[src/rtl/h80bus_arbiter.sv]
// h80bus_arbiter: two-master round-robin arbiter and strobe sequencer for the h80 bus
module h80bus_arbiter #(
  parameter int BUS_ADDR_WIDTH = 16,
  parameter int BUS_CMD_WIDTH  = 3,
  parameter int BUS_DATA_WIDTH = 32,
  parameter int TIMEOUT_CYCLES = 255
) (
  input  logic                      clk,
  input  logic                      reset_n,
  input  logic [1:0]                m_req,
  input  logic [1:0]                m_io,
  input  logic [BUS_ADDR_WIDTH-1:0] m0_addr,
  input  logic [BUS_ADDR_WIDTH-1:0] m1_addr,
  input  logic [BUS_CMD_WIDTH-1:0]  m0_cmd,
  input  logic [BUS_CMD_WIDTH-1:0]  m1_cmd,
  input  logic [BUS_DATA_WIDTH-1:0] m0_wdata,
  input  logic [BUS_DATA_WIDTH-1:0] m1_wdata,
  output logic [1:0]                m_grant,
  output logic [1:0]                m_done,
  output logic [1:0]                m_err,
  output logic [BUS_DATA_WIDTH-1:0] m_rdata,
  output logic                      mreq_n,
  output logic                      iorq_n,
  output logic [BUS_ADDR_WIDTH-1:0] bus_addr,
  output logic [BUS_CMD_WIDTH-1:0]  bus_cmd,
  output logic [BUS_DATA_WIDTH-1:0] bus_wdata,
  input  logic [BUS_DATA_WIDTH-1:0] bus_rdata,
  input  logic                      bus_wait_n
);
  localparam int CW = $clog2(TIMEOUT_CYCLES + 1);
  typedef enum logic [1:0] {IDLE, ACCESS, RELEASE} state_t;
  state_t state, state_nx;
  logic last_grant, win, tmo;
  logic [CW-1:0] cnt;
  // on a tie the master that did not win last time takes the bus
  assign win = &m_req ? ~last_grant : m_req[1];
  assign tmo = cnt == CW'(TIMEOUT_CYCLES - 1);
  always_comb begin
    state_nx = IDLE;
    case (state)
      IDLE:    state_nx = |m_req ? ACCESS : IDLE;
      ACCESS:  state_nx = (bus_wait_n || tmo) ? RELEASE : ACCESS;
      default: state_nx = IDLE;
    endcase
  end
  always_ff @(posedge clk or negedge reset_n)
    if (!reset_n) state <= IDLE;
    else state <= state_nx;
  always_ff @(posedge clk or negedge reset_n) begin
    if (!reset_n) begin
      mreq_n     <= 1'b1;
      iorq_n     <= 1'b1;
      m_grant    <= '0;
      m_done     <= '0;
      m_err      <= '0;
      m_rdata    <= '0;
      bus_addr   <= '0;
      bus_cmd    <= '0;
      bus_wdata  <= '0;
      last_grant <= 1'b1;
      cnt        <= '0;
    end else begin
      m_done <= '0;
      m_err  <= '0;
      case (state)
        IDLE: if (|m_req) begin
          bus_addr   <= win ? m1_addr : m0_addr;
          bus_cmd    <= win ? m1_cmd : m0_cmd;
          bus_wdata  <= win ? m1_wdata : m0_wdata;
          m_grant    <= win ? 2'b10 : 2'b01;
          mreq_n     <= m_io[win];
          iorq_n     <= ~m_io[win];
          last_grant <= win;
          cnt        <= '0;
        end
        ACCESS: if (bus_wait_n) begin
          m_rdata <= bus_rdata;
          m_done  <= m_grant;
          mreq_n  <= 1'b1;
          iorq_n  <= 1'b1;
        end else if (tmo) begin
          m_err  <= m_grant;
          mreq_n <= 1'b1;
          iorq_n <= 1'b1;
        end else cnt <= cnt + CW'(1);
        default: m_grant <= '0;
      endcase
    end
  end
endmodule

[config.mk]
export PLATFORM = ihp-sg13g2
export DESIGN_NAME = h80bus_arbiter
export DESIGN_NICKNAME = d
export VERILOG_FILES = /design/src/rtl/h80bus_arbiter.sv
export SDC_FILE = /design/constraint.sdc
export NUM_CORES = 1
export LEC_CHECK = 0
export BUFFER_PORTS_ARGS = -buffer_cell sg13g2_buf_2
export CAP_MARGIN = 20
export CORE_ASPECT_RATIO = 1.4
export CORE_MARGIN = 18
export CORE_UTILIZATION = 53
export CTS_BUF_LIST = sg13g2_buf_16
export CTS_CLUSTER_DIAMETER = 50
export DETAILED_ROUTE_END_ITERATION = 6
export GPL_TIMING_DRIVEN = 0
export PLACE_DENSITY = 0.88
export SLEW_MARGIN = 20
export SYNTH_ARGS = -nofsm -noshare
export SYNTH_HDL_FRONTEND = slang
export SYNTH_SLANG_ARGS = --single-unit
[constraint.sdc]
create_clock -name clk -period 2.6 [get_ports clk]
set_input_delay 0.52 -clock clk [delete_from_list [all_inputs] [get_ports clk]]
set_output_delay 0.52 -clock clk [all_outputs]
set_load 0.01 [all_outputs]
==> results of run 1 <==
## kinds of logic after synthesis
kind of cell	after synthesis
compound gates	19
buf+inv	32
flops	102
mux	139
simple gates	50
## how the worst max path moves through the flow
| stage | endpoint | slack [ps] | cells after the start |
|---|---|---|---|
| final | bus_cmd[1] | 940 | 8 |
| after floorplan | bus_addr[10] | 1370 | 6 |
| after global routing | bus_wdata[29] | 840 | 8 |
| after CTS | bus_cmd[1] | 940 | 8 |
| after detailed placement | bus_cmd[1] | 710 | 8 |
| after global placement | bus_wdata[17] | 640 | 1 |
## worst max-delay path, stage by stage
cell	delay (ps)
buf_2	80
nor2_1	60
nor2b_2	90
buf_4	120
buf_1	250
buf_8	150
buf_1	230
mux2_1	220
## registers in the layout (all words and copies together), names as in the netlist
name / count
m_rdata: 32
last_grant: 1
bus_cmd: 3
bus_wdata: 32
state: 2
iorq_n: 1
m_grant: 2
mreq_n: 1
bus_addr: 16
m_done: 2
cnt: 8
m_err: 2
## area by class of cell
| class | instances | share of cell area (%) |
|---|---|---|
| inverters | 12 | 0.553 |
| multi-input cells | 208 | 26.9 |
| flip-flops and latches | 102 | 42.3 |
| plain buffers | 20 | 3.52 |
| repair buffers | 264 | 19.8 |
| clock buffers | 17 | 6.53 |
| clock inverters | 10 | 0.461 |
## power groups by stage
stage | clock network [W] | logic (W) | registers, W
2_1_floorplan | 0 | 0.00107 | 0.00351
3_3_place_gp | 0 | 0.00199 | 0.00341
3_5_place_dp | 0 | 0.00208 | 0.00343
4_1_cts | 0.00142 | 0.00209 | 0.00343
5_1_grt | 0.00147 | 0.00222 | 0.00348
6_report | 0.00141 | 0.00207 | 0.00342
## cells in the final DEF, fill, tap and decap left out, drive strengths merged
| cell type | Yosys | routed |
|---|---|---|
| and3 | 2 | 2 |
| nand3 | 8 | 8 |
| and4 | 2 | 2 |
| nand2 | 9 | 9 |
| nand2b | 3 | 3 |
| a21o | 1 | 1 |
| o21ai | 13 | 13 |
| nor3 | 7 | 7 |
| inv | 12 | 22 |
| a21oi | 3 | 3 |
| and2 | 2 | 2 |
| a22oi | 2 | 2 |
| dfrbpq | 102 | 102 |
| nor2 | 9 | 9 |
| nand3b | 1 | 1 |
| mux2 | 139 | 139 |
| nor2b | 5 | 5 |
| nand4 | 2 | 2 |
| buf | 20 | 301 |
## per-layer routing
layer,vias to the layer above,wire [µm],GRT usage [%]
Metal3,66,7890,14.0
Metal4,3,539,0.137
Metal1,1878,-,-
Metal5,-,5,0
Metal2,1698,12200,28.3
## stage by stage
step / utilization, % / total power, W / cell area (µm²) / setup WS, ps / std cells
after global routing: 74.5 / 0.00717 / 11800 / 844 / 633
after global placement: 67.7 / 0.00540 / 10700 / 636 / 572
after CTS: 74.5 / 0.00694 / 11800 / 940 / 633
after detailed placement: 69.3 / 0.00551 / 11000 / 715 / 606
after floorplan: - / 0.00458 / 8650 / 1370 / 342
final: 74.5 / 0.00690 / 11800 / 943 / 633
==> metrics.md, run 1 <==
| Metric | Value |
|---|---|
| Outcome | finished with violations |
| Violated checks | max-fanout violations |
| CTS Hold Bufs | 0 |
| R2R Path End | bus_cmd[1] |
| Setup violators final | 0 |
| Fin nets | between 700 and 800 |
| Seq pwr share | 49.6% |
| Switching power total | between 0.0015 and 0.002 W |
| Hold_sp | state[1] |
| First-pass GRT wire length | between 20,000 and 30,000 µm |
| Hold slack | between 300 and 400 ps |
| Max-fanout violation count | 1 |
| H-tree levels | 4 |
| Syn Nets | ~480 |
| Port Buffers | 230 |
| Num CTS Buffers | 17 |
| Max IR drop VDD | 4.08 mV |
| Slew @ Worst Pin | roughly 320 ps |
| Cell-internal power | 0.00531 W |
| Post-CTS sizing | 0 |
| Setup Buffers After CTS | 0 |
| Initial antenna violation count | 0 |
| Area leader, netlist | dfrbpq_1 |
| Dpl hpwl | ~17,000 µm |
| Root Driver | buf_16 |
| Period Utilization, post-route | between 60% and 70% |
| Ys flop type | dfrbpq_1 |
| Hold WC Path Type | register to register |
| Final hold violation count | 0 |
| Via count | approximately 3,600 |
| Fin crit period | 1660 ps |
| Synth unique cells | 25 |
| Core Rows | 39 |
| Gate count after technology mapping | around 340 |
| # Taps | 0 |
| Share of Yosys cell area claimed by the top area cell type | just under 60% |
| Most instantiated cells after synthesis | mux2_1 (139), dfrbpq_1 (102), buf_8 (15), o21ai_1 (13), inv_1 (12) |
| Setup TNS | 0 ps |
| Area Growth Syn to Fin | 36.5% |
| IO Count | around 230 |
| CP Capture Type | register |
| Share of the yosys chip area belonging to registers | 57.8% |
| Clock Tree Buf Depth | 2 |
| Pins Over Slew Limit | 0 |
| Layout filler cell count | around 640 |
| Iteration-0 DRC Markers | about 230 |
| TritonCTS clock tree | built |
| Setup Skew | 4.13 ps |
| Fraction of layout cells with a size suffix above 1 | a little over two fifths |
| Gate power share | a little under a third |
| GRT overflow | 0 |
| Vias in the first global route | between 3,000 and 4,000 |
| Crit path DAT | roughly 1800 ps |
| Main combinational cell family by area after synthesis | multiplexers |
| Fmax achieved | 604 MHz |
| Syn_area_per_cell | approximately 25 µm² |
| Post-synthesis xor/xnor area fraction | 0% |
| Total Die Area | approximately 0.027 mm² |
| Drt first pass iters | 4 |
| Multiplexer share of the synthesized area | ~29% |
| Critical path origin | m_req[0] |
| Crit Path Max Fanout | 8 |
| R2R cell count | 8 |
| Max-cap check violation count | 0 |
| Post-Syn Area | 0.00865 mm² |
| Multi-input gate area | 0.00317 mm² |
| Yosys warning count | 1 |
| Core area | 0.0159 mm² |
| Clock transition at the registers of the reported paths | 30 ps |
| Crit start category | input pin |
| N_diodes | 0 |
| Crit Path Category | input pin to register |
| Leak pwr | 362 nW |
| Clk pwr share | roughly a fifth |
| FF-to-FF Start | state[0] |
| Die width | around 140 µm |
| Switch share | 23.1% |
| Worst EP required | between 2000 and 3000 ps |
| Post-DR vias/cell | about 5.8 |
| WHS Path Cells | 1 |
| Routed WL | just over 20,000 µm |
| Post-synthesis simple-gate area fraction | roughly 5.5% |
| Final Wtd Congestion | between 0.5 and 0.6 |
| Worst Hold End | m_grant[1] |
| Compound-cell area share of the yosys netlist | between 2 and 2.5% |
| R2R Setup Slk | ~1000 ps |
| RSZ-0062 raised after global routing | false |
| Largest cells by area after synthesis | dfrbpq_1 (58%), mux2_1 (29%), buf_8 (4.1%) |
| Worst skew pair latency | ~210 ps |
| Initial core utilization | approximately 55% |
| Routed len/inst | between 30 and 40 µm |
| Largest net degree at the start of global routing | 17 |
| Die Ht | 187 µm |
| Gr usage total | slightly above 10% |
| Clock sinks | roughly 100 |
| Slew HR | between 80% and 90% |
| Post-DRT Antenna Nets | 0 |
| FF+latch count, synth | between 100 and 150 |
| Most numerous cell in the Yosys netlist | mux2_1 |
| Register area | 0.00500 mm² |
| DRC violations left | 0 |
| Cell area power density | slightly below 600 mW/mm² |
(Power assumes the default switching activity.)
==> run 2: changes to the inputs <==
- CORE_UTILIZATION: 53 -> 44
- PLACE_DENSITY: 0.88 -> 0.78
- clock period: 2.6 -> 1.3 ns (I/O delays scaled with it)
==> run 2 against run 1 <==
Compared with the run above: the flow still finishes with violations (max-fanout violations); critical path depth stayed put; count of clock-buffer cells in the layout stayed put; final cell count is 0.16% lower; power is 100% higher; combinational power is 100% higher; global-route usage is 1.5 points lower; critical endpoint is now bus_wdata[9]; largest cell class unchanged; largest power group unchanged.
==> metrics.md, run 2 (synthesized netlist as in run 1, its figures left out) <==
| Metric | Value |
|---|---|
| Outcome | finished with violations |
| Violated checks | max-fanout violations |
| Top Registers | bus_wdata x32, m_rdata x32, bus_addr x16 |
| Die width | about 150 µm |
| Core Rows | between 40 and 50 |
| Period Utilization, post-route | a little over nine tenths |
| IO Count | 232 |
| Buffers plus inverters on the worst setup path | 5 |
| Cell-internal power | 0.0107 W |
| Gate power share | 30.2% |
| Largest net degree at the start of global routing | 17 |
| Slew HR | 87.8% |
| Post-route setup slack | between 60 and 70 ps |
| Die Ht | 202 µm |
| Initial core utilization | 45.1% |
| N_diodes | 0 |
| Largest stage delay, worst path | about 180 ps |
| Via count | ~3,600 |
| Post-DR vias/cell | about 5.6 |
| First-pass GRT wire length | 30,200 µm |
| Hold WC Path Type | input pin to register |
| Hold slack | approximately 240 ps |
| Final hold violation count | 0 |
| Dpl ws | -374 ps |
| CP Capture Type | register |
| Area Growth Syn to Fin | 37.2% |
| Routed WL | approximately 20,000 µm |
| Crit-path slowest cell | dfrbpq_1 |
| Clock transition at the registers of the reported paths | 30 ps |
| Fin nets | between 700 and 800 |
| Setup Buffers After CTS | 0 |
| H-tree levels | 4 |
| Core area | roughly 0.019 mm² |
| Setup violators final | 0 |
| Post-DRT Antenna Nets | 0 |
| Fin crit period | about 1200 ps |
| Commonest non-fill, non-tap cell in the layout | buf_2 |
| Most frequent cells in the layout | buf_2 (235), mux2_1 (139), dfrbpq_1 (102) |
| Setup Skew | roughly 2.6 ps |
| Switch share | a little under a quarter |
| Drt first pass iters | 4 |
| Worst skew pair latency | about 210 ps |
| Clock sinks | 102 |
| Leak pwr | 566 nW |
| Max-fanout violation count | 1 |
| Dpl hpwl | around 17,000 µm |
| Crit path DAT | roughly 1300 ps |
| Seq pwr share | between 40% and 50% |
| Vias in the first global route | between 3,000 and 4,000 |
| Root Driver | buf_16 |
| R2R Setup Slk | around 66 ps |
| Clock Tree Buf Depth | 2 |
| TritonCTS clock tree | built |
| Port Buffers | 230 |
| CP Cell Sequence | buf_8 > nor2_2 > nor2b_2 > buf_4 > buf_8 > buf_8 > buf_2 > mux2_1 |
| Switching power total | 0.00313 W |
| Delay-heaviest family, CP | buffers and inverters |
| # Taps | 0 |
| Final Wtd Congestion | around 0.57 |
| Slew @ Worst Pin | 307 ps |
| Max-cap check violation count | 0 |
| Fmax achieved | 810 MHz |
| GRT overflow | 0 |
| Initial antenna violation count | 0 |
| Gr usage total | 8.75% |
| DRC violations left | 0 |
| Crit Path Max Fanout | 8 |
| Pins Over Slew Limit | 0 |
| Num CTS Buffers | 17 |
| Worst EP required | about 1400 ps |
| Cell area power density | 1160 mW/mm² |
| Fraction of layout cells with a size suffix above 1 | about 45% |
| Max IR drop VDD | 10.2 mV |
| RSZ-0062 raised after global routing | false |
| Crit start category | register |
| Iteration-0 DRC Markers | about 180 |
| Clk pwr share | between 20 and 25% |
| Crit Path Category | register to register |
| Total Die Area | 0.0312 mm² |
| Routed len/inst | between 30 and 40 µm |
| Top cell by count, worst path | buf_8 |
run 2: final timing paths:
kind | from | endpoint | cells after the start
worst max-delay path | state[0] | bus_wdata[9] | 8
min in group asynchronous | reset_n | m_rdata[8] | 3
worst max register to register | state[0] | bus_wdata[9] | 8
max in group asynchronous | reset_n | bus_wdata[11] | 5
worst min register to register | mreq_n | mreq_n | 2
worst min-delay path | bus_rdata[14] | m_rdata[14] | 2
run 2: timing repair:
item	4_1_cts	5_1_grt
setup endpoints to repair	44	25
hold buffers	0	0
resized for setup	13	5
gates cloned	0	0
run 2: through the flow:
| stage | std cells | util, % | area, µm² | power (W) | TNS, ps |
|---|---|---|---|---|---|
| 4_1_cts | 632 | 61.7 | 11800 | 0.0139 | 0 |
| 3_3_place_gp | 572 | 55.9 | 10700 | 0.0108 | -40260 |
| 5_1_grt | 632 | 61.8 | 11900 | 0.0144 | 0 |
| 2_1_floorplan | 342 | - | 8650 | 0.00916 | 0 |
| 3_5_place_dp | 605 | 57.2 | 11000 | 0.0110 | -13120 |
| 6_report | 632 | 61.8 | 11900 | 0.0138 | 0 |
run 2: area by class of cell:
type,instances,area [µm²]
plain buffers,20,415
clock buffers,17,771
clock inverters,10,54.4
fillers,942,7320
inverters,12,65.3
multi-input cells,208,3170
flip-flops and latches,102,5000
repair buffers,263,2390
run 2: power groups by stage:
stage	combinational, W	sequential [W]	clock, W
floorplan	0.00214	0.00702	0
global placement	0.00399	0.00681	0
detailed placement	0.00416	0.00684	0
CTS	0.00423	0.00682	0.00287
global route	0.00449	0.00693	0.00298
finish	0.00417	0.00681	0.00282
run 2: layer usage:
metal   track usage (%)  wire [µm]
Metal2             23.6      11600
Metal3             12.6       8430
Metal4           0.0143        203
Metal5                0          0
